--- config.mk ---
export PLATFORM = ihp-sg13g2
export DESIGN_NAME = apu_clk_div_flat
export DESIGN_NICKNAME = d
export VERILOG_FILES = /design/src/rtl/apu_clk_div_if.sv /design/src/rtl/apu_clk_div.sv /design/src/flat_wrapper.sv
export SDC_FILE = /design/constraint.sdc
export NUM_CORES = 1
export LEC_CHECK = 0
export BUFFER_PORTS_ARGS = -buffer_cell sg13g2_buf_2
export CAP_MARGIN = 10
export CORE_AREA = 18 18 81 84
export DETAILED_ROUTE_END_ITERATION = 10
export DIE_AREA = 0 0 99 102
export SLEW_MARGIN = 20
export SYNTH_ARGS = -nofsm -noshare
export SYNTH_HDL_FRONTEND = slang
export SYNTH_SLANG_ARGS = --single-unit
--- constraint.sdc ---
create_clock -name CLK -period 0.8 [get_ports CLK]
set_input_delay 0.12 -clock CLK [delete_from_list [all_inputs] [get_ports CLK]]
set_output_delay 0.12 -clock CLK [all_outputs]
set_load 0.01 [all_outputs]
--- src/rtl/apu_clk_div_if.sv ---
// Phase, M2 and APU clock outputs of the master-clock divider, grouped for the pads logic.
// The master drives every signal and the pads logic only observes them.
interface apu_clk_div_if #(
  parameter int DIV = 12
);
  localparam int CW = $clog2(DIV);

  logic          PHI0;
  logic          PHI1;
  logic          PHI2;
  logic          n_M2_topad;
  logic          ACLK;
  logic          n_ACLK;
  logic          CPU_CYCLE;
  logic [CW-1:0] PHASE;

  modport master (
    output PHI0, PHI1, PHI2, n_M2_topad, ACLK, n_ACLK, CPU_CYCLE, PHASE
  );

  modport slave (
    input PHI0, PHI1, PHI2, n_M2_topad, ACLK, n_ACLK, CPU_CYCLE, PHASE
  );
endinterface

--- src/rtl/apu_clk_div.sv ---
// Master-clock divider: 6502 phases, M2 drive, ACLK and per-cycle strobe from the CLK pad.
// Every output is a flop loaded from the decode of the next count, so it lines up with PHASE; free-running, no backpressure.
module apu_clk_div #(
  parameter int DIV      = 12,
  parameter int M2_START = 5
) (
  input  logic          CLK,
  input  logic          n_RES,
  apu_clk_div_if.master bus
);
  localparam int CW = $clog2(DIV);
  localparam logic [CW-1:0] LAST    = CW'(DIV - 1);
  localparam logic [CW-1:0] HALF    = CW'(DIV / 2);
  localparam logic [CW-1:0] HALF_M1 = CW'(DIV / 2 - 1);
  localparam logic [CW-1:0] HALF_P1 = CW'(DIV / 2 + 1);
  localparam logic [CW-1:0] M2_AT   = CW'(M2_START);
  localparam logic [CW-1:0] ONE     = CW'(1);

  generate
    if ((DIV % 2) != 0 || DIV < 4) begin : g_bad_div
      $error("apu_clk_div: DIV must be even and at least 4");
    end
    if (M2_START < 1 || M2_START > DIV - 1) begin : g_bad_m2
      $error("apu_clk_div: M2_START must lie in 1..DIV-1");
    end
  endgenerate

  logic [CW-1:0] cnt_q, cnt_d, nxt;
  logic          phi0_q, phi0_d;
  logic          phi1_q, phi1_d;
  logic          phi2_q, phi2_d;
  logic          n_m2_q, n_m2_d;
  logic          aclk_q, aclk_d;
  logic          n_aclk_q, n_aclk_d;
  logic          cpu_cycle_q, cpu_cycle_d;

  // Decoding nxt rather than cnt_q keeps each output aligned with the count it describes.
  always_comb begin
    nxt         = (cnt_q == LAST) ? '0 : cnt_q + ONE;
    cnt_d       = nxt;
    phi0_d      = (nxt >= HALF);
    phi1_d      = (nxt >= ONE) && (nxt <= HALF_M1);
    phi2_d      = (nxt >= HALF_P1);
    n_m2_d      = !(nxt >= M2_AT);
    cpu_cycle_d = (nxt == LAST);
    aclk_d      = aclk_q ^ (nxt == '0);
    n_aclk_d    = ~aclk_d;
  end

  always_ff @(posedge CLK or negedge n_RES) begin
    if (!n_RES) begin
      cnt_q       <= '0;
      phi0_q      <= 1'b0;
      phi1_q      <= 1'b0;
      phi2_q      <= 1'b0;
      n_m2_q      <= 1'b1;
      aclk_q      <= 1'b0;
      n_aclk_q    <= 1'b1;
      cpu_cycle_q <= 1'b0;
    end else begin
      cnt_q       <= cnt_d;
      phi0_q      <= phi0_d;
      phi1_q      <= phi1_d;
      phi2_q      <= phi2_d;
      n_m2_q      <= n_m2_d;
      aclk_q      <= aclk_d;
      n_aclk_q    <= n_aclk_d;
      cpu_cycle_q <= cpu_cycle_d;
    end
  end

  assign bus.PHASE      = cnt_q;
  assign bus.PHI0       = phi0_q;
  assign bus.PHI1       = phi1_q;
  assign bus.PHI2       = phi2_q;
  assign bus.n_M2_topad = n_m2_q;
  assign bus.ACLK       = aclk_q;
  assign bus.n_ACLK     = n_aclk_q;
  assign bus.CPU_CYCLE  = cpu_cycle_q;
endmodule

--- src/flat_wrapper.sv ---
// flat-port wrapper written by rule: the top's interface ports become plain ports
module apu_clk_div_flat 
#(
  parameter int DIV      = 12,
  parameter int M2_START = 5
)
  (CLK, n_RES, bus_PHI0, bus_PHI1, bus_PHI2, bus_n_M2_topad, bus_ACLK, bus_n_ACLK, bus_CPU_CYCLE, bus_PHASE);
  apu_clk_div_if #(.DIV(DIV)) bus_i ();
  input  logic CLK;
  input  logic n_RES;
  output wire logic [$bits(bus_i.PHI0)-1:0] bus_PHI0;
  output wire logic [$bits(bus_i.PHI1)-1:0] bus_PHI1;
  output wire logic [$bits(bus_i.PHI2)-1:0] bus_PHI2;
  output wire logic [$bits(bus_i.n_M2_topad)-1:0] bus_n_M2_topad;
  output wire logic [$bits(bus_i.ACLK)-1:0] bus_ACLK;
  output wire logic [$bits(bus_i.n_ACLK)-1:0] bus_n_ACLK;
  output wire logic [$bits(bus_i.CPU_CYCLE)-1:0] bus_CPU_CYCLE;
  output wire logic [$bits(bus_i.PHASE)-1:0] bus_PHASE;
  assign bus_PHI0 = bus_i.PHI0;
  assign bus_PHI1 = bus_i.PHI1;
  assign bus_PHI2 = bus_i.PHI2;
  assign bus_n_M2_topad = bus_i.n_M2_topad;
  assign bus_ACLK = bus_i.ACLK;
  assign bus_n_ACLK = bus_i.n_ACLK;
  assign bus_CPU_CYCLE = bus_i.CPU_CYCLE;
  assign bus_PHASE = bus_i.PHASE;
  apu_clk_div #(.DIV(DIV), .M2_START(M2_START)) u_core (.CLK(CLK), .n_RES(n_RES), .bus(bus_i));
endmodule
==> results.ini, run 1 <==
[timing]
grt_setup_unrepaired = false
finClkSkew_ps = 3.180
hold_viol = 0
setup_viol = 0
period_minus_slack_ps = 699.2
drv_slew = 0
max_freq_mhz = 1430
worstMarginPinSlew_ps = 130.0
setup_tns_ps = 0
relSlewSlack_pct = 94.82
period_share_pct = 87.40
drv_fanout = 0

[setup_path]
path_delay_family = flip-flops
critPathBufInv = 0
cp.depth = 2
critPathRequiredTime_ps = 840
critPathKind = reg -> reg
cp_slowest_cell = dfrbpq_1
critical_path.cell_chain = and3_2 > xor2_1
r2r_cells = 2
worstSetupStartpointType = flop
startpoint = u_core.bus.PHASE[0]
r2r_slack_ps = 100
critical_path_arrival_ps = 740
critPathCaptureType = flop
crit_fanout = 7
timing.rr.start = u_core.bus.PHASE[0]
worst_path_largest_cell_delay_ps = 260

[die]
fp.dieH_um = 102
design.portCount = 13
nWellTaps = 0
die_x_um = 99
row_count = 17
die_area_sq_mm = 0.01010
core_region_area_sq_mm = 0.004010
start_util_pct = 18.24

[hold_path]
hp-class = in -> async

[cts]
cts_tree = built
cts.repair.resized = 0
clkSinkCount = 11
cts_root_buf = buf_2
cts_buffers = 3
postCtsHoldBufs = 0
cts_setup_buffers = 0
htreeDepth = 1
path_clk_slew_ps = 60
clk_latency_ps = 160
ctsLongestPathBuffers = 2

[grt]
grt_pass1_vias = 259
track_usage_pct = 1.731
grt_max_degree = 9
grt-ovfl-total = 0
antenna_found_initial = 0
grt_pass1_wl_um = 1706

[detailed_routing]
drt_iter0_drc = 15
dr_wl_metal3_um = 660
drt_pass1_iterations = 2
dr_wl_metal4_um = 0
wl_per_cell_um = 22.67
avgViaCountPerCell = 5.313
drc_errors = 0
vias = 255
routed_wl_um = 1088
postRouteAntennaNets = 0
wl_metal2_um = 428

[placement]
port_buffers = 12
dp_hpwl_um = 833.8
gp_congestion = 0.4911
placed_cell_area_sq_um = 849.1

[final_layout]
fin_nets = 51
syn_to_final_growth_pct = 20.60
diodes = 0
fill_cells = 285
drive_gt1_share_pct = 37.50
final_cell_area_sq_um = 881.8

[yosys]
ys_seq_area_share_pct = 73.70
yosysWarnings = 1
syn_area_sq_um = 731.2
synth_common_cells = dfrbpq_1 (11), inv_1 (4), nor2_1 (3)
synth_top_area_share_pct = 73.70
yosysUniqueCellTypes = 13
synth.net_count = 33
yosys.area.top_type = dfrbpq_1
ys.flop_type = dfrbpq_1
synth_most_common_cell = dfrbpq_1
synthCells = 31
synth_seq_cells = 11
syn_avg_cell_area_sq_um = 23.59
synth_area_leaders = dfrbpq_1 (74%), xor2_1 (4.0%), inv_1 (3.0%), nor2_1 (3.0%), mux2_2 (2.7%)

[status]
outcome = finished, final reports clean

[job]
max-cap-violations = 0

[power]
total_leakage_power_nw = 197.9
powerDensity_mw_per_mm2 = 1045
worst_ir_drop_vdd_mv = 5.112
finalPower_uw = 921.2

power breakdown:
group | internal, mW | switching, mW | total (mW)
registers | 0.726 | 0 | 0.726
clock network | 0.0785 | 0.107 | 0.186
logic | 0.00257 | 0.00671 | 0.00929
total | 0.807 | 0.114 | 0.921
final cells by class:
cell class                      count  area [sq um]  share of cell area [%]
Multi-Input combinational cell     16         170.6                   19.34
Inverter                            4         21.77                   2.469
Clock inverter                      1         5.443                  0.6173
Timing Repair Buffer               13         117.9                   13.37
Clock buffer                        3         27.22                   3.086
Sequential cell                    11         538.9                   61.11
layer usage:
layer	GRT usage (%)	part of all wire, %	vias to the layer above
Metal1	-	-	140
Metal2	3.103	39	115
Metal3	3.716	61	0
Metal4	0	0	0
Metal5	0	0	-
layout by cell type, fill, tap and decap left out, drive strengths merged:
| cell type | n |
|---|---|
| xor2 | 2 |
| o21ai | 1 |
| and2 | 1 |
| dfrbpq | 11 |
| nor2b | 1 |
| nor2 | 3 |
| a21oi | 2 |
| and3 | 1 |
| nor3 | 1 |
| nand2 | 2 |
| mux2 | 2 |
| buf | 16 |
| inv | 5 |
flip-flops by register name, summed over array words and instances, names as in the netlist:
name                   count
u_core.bus.n_ACLK          1
u_core.bus.PHI0            1
u_core.bus.PHASE           4
u_core.bus.CPU_CYCLE       1
u_core.bus.n_M2_topad      1
u_core.bus.PHI2            1
u_core.bus.ACLK            1
u_core.bus.PHI1            1
logic make-up (layout without fill, tap and decap cells):
logic type	count (synthesis)	count (layout)	synth area share [%]
muxes	2	2	5.211
buffers and inverters	4	21	2.978
and+or+nand+nor	9	9	10.42
AOI/OAI and AO/OA	3	3	3.722
xor gates and xnor gates	2	2	3.970
DFF	11	11	73.70
through the flow:
step                worst slack [ps]  hold WS, ps  utilization [%]  instances
global placement               148.2        278.4            21.18         44
finish                         100.8        143.1            21.99         48
floorplan                      148.6        217.0                -         31
CTS                            80.32        135.3            21.99         48
global route                   36.24        128.6            21.99         48
detailed placement             118.7        279.0            21.18         44
path summary, 6_finish.rpt:
path,end
min,u_core.bus.PHASE[3]
max reg2reg,u_core.bus.n_ACLK
max,u_core.bus.n_ACLK
min in group CLK,u_core.bus.ACLK
max in group asynchronous,u_core.bus.n_ACLK
min reg2reg,u_core.bus.ACLK
(Power assumes the default switching activity.)
==> inputs of run 2 (changes only) <==
--- a/config.mk
+++ b/config.mk
@@ -5,11 +5,13 @@
 export SDC_FILE = /design/constraint.sdc
 export NUM_CORES = 1
 export LEC_CHECK = 0
+export ABC_AREA = 1
 export BUFFER_PORTS_ARGS = -buffer_cell sg13g2_buf_2
 export CAP_MARGIN = 10
 export CORE_AREA = 18 18 81 84
 export DETAILED_ROUTE_END_ITERATION = 10
 export DIE_AREA = 0 0 99 102
+export SETUP_SLACK_MARGIN = 0.5
 export SLEW_MARGIN = 20
 export SYNTH_ARGS = -nofsm -noshare
 export SYNTH_HDL_FRONTEND = slang
==> results.ini, run 2 <==
[timing]
period_minus_slack_ps = 648.0  ; was 699.2 ps
finClkSkew_ps = 4.518  ; was 3.180 ps
period_share_pct = 81.00  ; was 87.40%
relSlewSlack_pct = 95.09  ; was 94.82%
max_freq_mhz = 1543  ; was 1430 MHz
drv_fanout = 0  ; unchanged
setup_viol = 0  ; unchanged
grt_setup_unrepaired = true  ; was false
drv_slew = 0  ; unchanged
hold_viol = 0  ; unchanged
setup_tns_ps = 0  ; unchanged
worstMarginPinSlew_ps = 123.2  ; was 130.0 ps

[setup_path]
r2r_slack_ps = 150  ; was 100 ps
critPathCaptureType = flop  ; unchanged
critPathRequiredTime_ps = 840  ; about the same
critical_path.cell_chain = nand3_1 > buf_4 > xnor2_1  ; was and3_2 > xor2_1
cp_slowest_cell = dfrbpq_2  ; was dfrbpq_1
cp-endpoint = u_core.bus.n_ACLK  ; unchanged
timing.rr.start = u_core.bus.PHASE[3]  ; was u_core.bus.PHASE[0]
r2r_end = u_core.bus.n_ACLK  ; unchanged
critical_path_arrival_ps = 690  ; was 740 ps
worst_path_largest_cell_delay_ps = 230  ; was 260 ps
startpoint = u_core.bus.PHASE[3]  ; was u_core.bus.PHASE[0]
critPathKind = reg -> reg  ; unchanged
crit_fanout = 4  ; was 7
worstSetupStartpointType = flop  ; unchanged
r2r_cells = 3  ; was 2

[detailed_routing]
avgViaCountPerCell = 4.864  ; was 5.313
routed_wl_um = 1321  ; was 1088 um
postRouteAntennaNets = 0  ; unchanged
drt_pass1_iterations = 4  ; was 2
wl_per_cell_um = 22.39  ; was 22.67 um
vias = 287  ; was 255
drc_errors = 0  ; unchanged
drt_iter0_drc = 20  ; was 15

[grt]
track_usage_pct = 1.982  ; was 1.731%
antenna_found_initial = 0  ; unchanged
grt-ovfl-total = 0  ; unchanged
grt_pass1_wl_um = 1922  ; was 1706 um
grt_max_degree = 9  ; unchanged
grt_pass1_vias = 307  ; was 259

[cts]
cts_root_buf = buf_2  ; unchanged
clkSinkCount = 11  ; unchanged
clk_latency_ps = 160  ; about the same
path_clk_slew_ps = 60  ; about the same
htreeDepth = 1  ; unchanged
ctsLongestPathBuffers = 2  ; unchanged
cts_tree = built  ; unchanged
cts_buffers = 3  ; unchanged

[job]
max-cap-violations = 0  ; unchanged

[yosys]
synth_common_cells = dfrbpq_1 (11), inv_1 (6), nand2_1 (4), nand3_1 (4)  ; was dfrbpq_1 (11), inv_1 (4), nor2_1 (3)
synth.net_count = 36  ; was 33
syn_avg_cell_area_sq_um = 21.45  ; was 23.59 sq um
syn_area_sq_um = 729.4  ; was 731.2 sq um
synth_top_area_share_pct = 73.88  ; was 73.70%
synth_most_common_cell = dfrbpq_1  ; unchanged
synth_area_leaders = dfrbpq_1 (74%), nand3_1 (5.0%), inv_1 (4.5%), nand2_1 (4.0%), o21ai_1 (2.5%)  ; was dfrbpq_1 (74%), xor2_1 (4.0%), inv_1 (3.0%), nor2_1 (3.0%), mux2_2 (2.7%)
yosys.area.top_type = dfrbpq_1  ; unchanged
yosysWarnings = 1  ; unchanged
ys.flop_type = dfrbpq_1  ; unchanged
yosysUniqueCellTypes = 11  ; was 13
synth_seq_cells = 11  ; unchanged
ys_seq_area_share_pct = 73.88  ; was 73.70%
synthCells = 34  ; was 31

[power]
total_leakage_power_nw = 189.7  ; was 197.9 nW
worst_ir_drop_vdd_mv = 2.309  ; was 5.112 mV
powerDensity_mw_per_mm2 = 874.3  ; was 1045 mW/mm^2

[hold_path]
hp-class = in -> async  ; unchanged

[final_layout]
multi_input_area_sq_um = 170.6  ; unchanged
drive_gt1_share_pct = 54.24  ; was 37.50%
diodes = 0  ; unchanged
seq_area_sq_um = 547.9  ; was 538.9 sq um
final_cell_area_sq_mm = 0.001063  ; was 881.8 sq um
fill_cells = 285  ; unchanged
fin_nets = 62  ; was 51
final_cell_mix = buf_2 (11), buf_8 (6), buf_1 (6), dfrbpq_1 (6), dfrbpq_2 (5)  ; was buf_2 (16), dfrbpq_1 (11), inv_1 (5)
layout_commonest_cell = buf_2  ; unchanged
largest_reg_flops = 4  ; unchanged
syn_to_final_growth_pct = 45.77  ; was 20.60%

[placement]
placed_cell_area_sq_um = 863.7  ; was 849.1 sq um
port_buffers = 12  ; unchanged
dp_hpwl_um = 900.2  ; was 833.8 um
gp_congestion = 0.4693  ; was 0.4911

[die]
fp.dieH_um = 102  ; unchanged
core_region_area_sq_mm = 0.004010  ; unchanged
nWellTaps = 0  ; unchanged
design.portCount = 13  ; unchanged
die_area_sq_mm = 0.01010  ; unchanged
row_count = 17  ; unchanged
start_util_pct = 18.19  ; was 18.24%
die_x_um = 99  ; unchanged

[status]
outcome = finished, final reports clean  ; unchanged

[run 2: worst min path at each step]
stage                         from                    to  slack, ps
6_report                     n_RES   u_core.bus.PHASE[2]        150
5_1_grt                      n_RES   u_core.bus.PHASE[2]        140
2_1_floorplan                n_RES  u_core.bus.CPU_CYCLE        220
3_3_place_gp   u_core.bus.PHASE[2]  u_core.bus.CPU_CYCLE        270
3_5_place_dp   u_core.bus.PHASE[2]  u_core.bus.CPU_CYCLE        270
4_1_cts                      n_RES   u_core.bus.PHASE[2]        150
[run 2: logic make-up after synthesis]
family | count (synthesis) | synth area share, %
AO/OA/AOI/OAI | 2 | 2.488
XOR/XNOR | 2 | 3.980
buffers and inverters | 6 | 4.478
flip-flops | 11 | 73.88
AND/OR/NAND/NOR | 13 | 15.17
[run 2: cell type report]
type / count / area share (%)
multi-input combinational: 17 / 16.04
inverter: 6 / 3.754
sequential: 11 / 51.54
clock inverter: 1 / 0.5119
timing repair buffer: 21 / 25.60
clock buffer: 3 / 2.560
[run 2: power breakdown]
part	switching [mW]	internal, mW	total [mW]
combinational	0.00733	0.00590	0.0132
sequential	0	0.730	0.730
clock	0.108	0.0785	0.187
total	0.115	0.814	0.930
[run 2: metal layers]
layer | track usage (%) | wire (um) | vias to the layer above
Metal5 | 0 | 0 | -
Metal4 | 0 | 10 | 0
Metal3 | 3.976 | 714 | 6
Metal2 | 3.902 | 596 | 117
Metal1 | - | - | 164
[run 2: per-stage QoR]
stage,cells,setup WS [ps],total power [mW],hold WS [ps],utilization [%]
2_1_floorplan,34,216.7,0.7424,217.0,-
6_report,59,152.0,0.9296,153.3,26.52
3_5_place_dp,47,160.8,0.7515,268.4,21.54
4_1_cts,57,160.3,0.9352,148.2,25.34
5_1_grt,59,104.6,0.9577,137.1,26.52
3_3_place_gp,47,175.7,0.7514,266.8,21.54
[run 2: critical path: cells and delay by family, from the launching register on]
kind / cells / cell delay, ps
flip-flops: 1 / 230
buffers and inverters: 1 / 100
AND/OR/NAND/NOR: 1 / 110
XOR/XNOR: 1 / 90
[run 2: what timing repair did]
| action | CTS | global route |
|---|---|---|
| hold endpoints to repair | 0 | 0 |
| endpoints found under the setup margin | 30 | 22 |
| hold buffers | 0 | 0 |
| gates resized for setup | 8 | 4 |
| setup buffers | 6 | 2 |
| pin swaps | 3 | 1 |
==> inputs of run 3 (changes only) <==
--- a/config.mk
+++ b/config.mk
@@ -5,7 +5,7 @@
 export SDC_FILE = /design/constraint.sdc
 export NUM_CORES = 1
 export LEC_CHECK = 0
-export ABC_AREA = 1
+export ABC_AREA = 0
 export BUFFER_PORTS_ARGS = -buffer_cell sg13g2_buf_2
 export CAP_MARGIN = 10
 export CORE_AREA = 18 18 81 84
==> results.ini, run 3 (synthesis gave the netlist of run 1 again) <==
[power]
total_leakage_power_nw = 190.0  ; was 189.7 nW
internal_power_uw = 814.1  ; about the same
switching_power_uw = 117.4  ; was 115.3 uW
swShare_pct = 12.61  ; was 12.40%
worst_ir_drop_vdd_mv = 2.068  ; was 2.309 mV
powerDensity_mw_per_mm2 = 891.5  ; was 874.3 mW/mm^2
clockPowerShare_pct = 20.3  ; was 20.1%
p_seq_share_pct = 78.3  ; was 78.5%
power_frac_comb_pct = 1.4  ; about the same

[final_layout]
diodes = 0  ; unchanged
final_cell_mix = buf_2 (16), buf_1 (9), dfrbpq_1 (6)  ; was buf_2 (11), buf_8 (6), buf_1 (6), dfrbpq_1 (6), dfrbpq_2 (5)
drive_gt1_share_pct = 51.67  ; was 54.24%
final_cell_area_sq_mm = 0.001045  ; was 0.001063 sq mm
layout_commonest_cell = buf_2  ; unchanged
fin_nets = 63  ; was 62
largest_reg_flops = 4  ; unchanged
final_core_util_pct = 26.06  ; was 26.52%
syn_to_final_growth_pct = 42.93  ; was 45.77%

[die]
start_util_pct = 18.24  ; was 18.19%
fp.dieH_um = 102  ; unchanged
die_x_um = 99  ; unchanged
design.portCount = 13  ; unchanged
nWellTaps = 0  ; unchanged
row_count = 17  ; unchanged
die_area_sq_mm = 0.01010  ; unchanged
core_region_area_sq_mm = 0.004010  ; unchanged

[grt]
grt_max_degree = 9  ; unchanged
grt_pass1_vias = 313  ; was 307
grt-ovfl-total = 0  ; unchanged
track_usage_pct = 1.950  ; was 1.982%
antenna_found_initial = 0  ; unchanged
grt_pass1_wl_um = 1980  ; was 1922 um

[detailed_routing]
avgViaCountPerCell = 4.650  ; was 4.864
routed_wl_um = 1219  ; was 1321 um
drt_iter0_drc = 24  ; was 20
vias = 279  ; was 287
drt_pass1_iterations = 2  ; was 4
postRouteAntennaNets = 0  ; unchanged
drc_errors = 0  ; unchanged
wl_per_cell_um = 20.32  ; was 22.39 um

[timing]
setup_viol = 0  ; unchanged
hold_viol = 0  ; unchanged
relSlewSlack_pct = 95.82  ; was 95.09%
finClkSkew_ps = 3.142  ; was 4.518 ps
drv_slew = 0  ; unchanged
grt_setup_unrepaired = true  ; unchanged
worstMarginPinSlew_ps = 104.9  ; was 123.2 ps
whs_ps = 155.0  ; was 153.3 ps
period_share_pct = 78.07  ; was 81.00%
setup_tns_ps = 0  ; unchanged
drv_fanout = 0  ; unchanged
max_freq_mhz = 1601  ; was 1543 MHz
period_minus_slack_ps = 624.5  ; was 648.0 ps

[placement]
port_buffers = 12  ; unchanged
dp_hpwl_um = 858.6  ; was 900.2 um
placed_cell_area_sq_um = 861.8  ; was 863.7 sq um
gp_congestion = 0.4902  ; was 0.4693

[cts]
ctsLongestPathBuffers = 2  ; unchanged
cts_root_buf = buf_2  ; unchanged
htreeDepth = 1  ; unchanged
clkSinkCount = 11  ; unchanged
clk_latency_ps = 160  ; about the same
postCtsHoldBufs = 0  ; unchanged
cts_tree = built  ; unchanged
path_clk_slew_ps = 60  ; about the same
cts_buffers = 3  ; unchanged

[setup_path]
path_delay_family = flip-flops  ; unchanged
critical_path.cell_chain = and3_2 > xor2_1  ; was nand3_1 > buf_4 > xnor2_1
critPathKind = reg -> reg  ; unchanged
critPathCaptureType = flop  ; unchanged
worstSetupStartpointType = flop  ; unchanged
worst_path_largest_cell_delay_ps = 230  ; about the same
critPathRequiredTime_ps = 840  ; about the same
critPathBufInv = 0  ; was 1
critical_path_arrival_ps = 670  ; was 690 ps
crit_fanout = 6  ; was 4
cp_slowest_cell = dfrbpq_2  ; unchanged

[job]
max-cap-violations = 0  ; unchanged

[hold_path]
hp-class = in -> async  ; unchanged

[status]
outcome = finished, final reports clean  ; unchanged

-- run 3: changes by cell type in the layout (fill, tap and decap cells not counted), sizes merged, moves of 2 or more --
cell / change
inv: -2
buf: +4
mux2: +2
nand3: -4
a21oi: +2
nand2: -3
-- run 3: worst paths after layout --
path                                  endpoint                 from  slack, ps  depth (start not counted)
hold reg to reg                u_core.bus.PHI2  u_core.bus.PHASE[3]        340                          2
setup reg to reg             u_core.bus.n_ACLK  u_core.bus.PHASE[0]        180                          2
hold / removal             u_core.bus.PHASE[0]                n_RES        150                          1
max in group asynchronous      u_core.bus.PHI1                n_RES        530                          2
setup / recovery             u_core.bus.n_ACLK  u_core.bus.PHASE[0]        180                          2
min in group CLK               u_core.bus.PHI2  u_core.bus.PHASE[3]        340                          2
-- run 3: timing repair --
| action | CTS | global route |
|---|---|---|
| endpoints found under the hold margin | 0 | 0 |
| setup buffers | 9 | 3 |
| setup endpoints to repair | 30 | 22 |
| pin swaps | 2 | 2 |
| resized for setup | 7 | 3 |
-- run 3: layer usage --
metal	vias to the layer above	routed length, um	track usage [%]
Metal1	165	-	-
Metal2	114	561	3.996
Metal3	0	657	3.790
Metal4	0	0	0
Metal5	-	0	0
-- run 3: cell type report --
type,instances,area (sq um)
inverters,4,25.40
repair buffers,25,254.0
flip-flops and latches,11,547.9
clock inverters,1,5.443
fillers,281,2965
clock buffers,3,27.22
multi-input cells,16,185.1
-- run 3: stage by stage --
stage | setup WS (ps) | power [mW] | cells
global route | 136.3 | 0.9678 | 60
floorplan | 196.5 | 0.7424 | 31
detailed placement | 175.9 | 0.7519 | 44
CTS | 169.7 | 0.9409 | 57
finish | 175.5 | 0.9317 | 60
global placement | 191.5 | 0.7513 | 44
-- run 3: power groups by stage --
stage / clock (mW) / combinational, mW / sequential, mW
after detailed placement: 0 / 0.00991 / 0.742
after floorplan: 0 / 0.00000253 / 0.742
after global placement: 0 / 0.00931 / 0.742
after global routing: 0.227 / 0.0146 / 0.726
after CTS: 0.199 / 0.0136 / 0.729
final: 0.189 / 0.0132 / 0.730
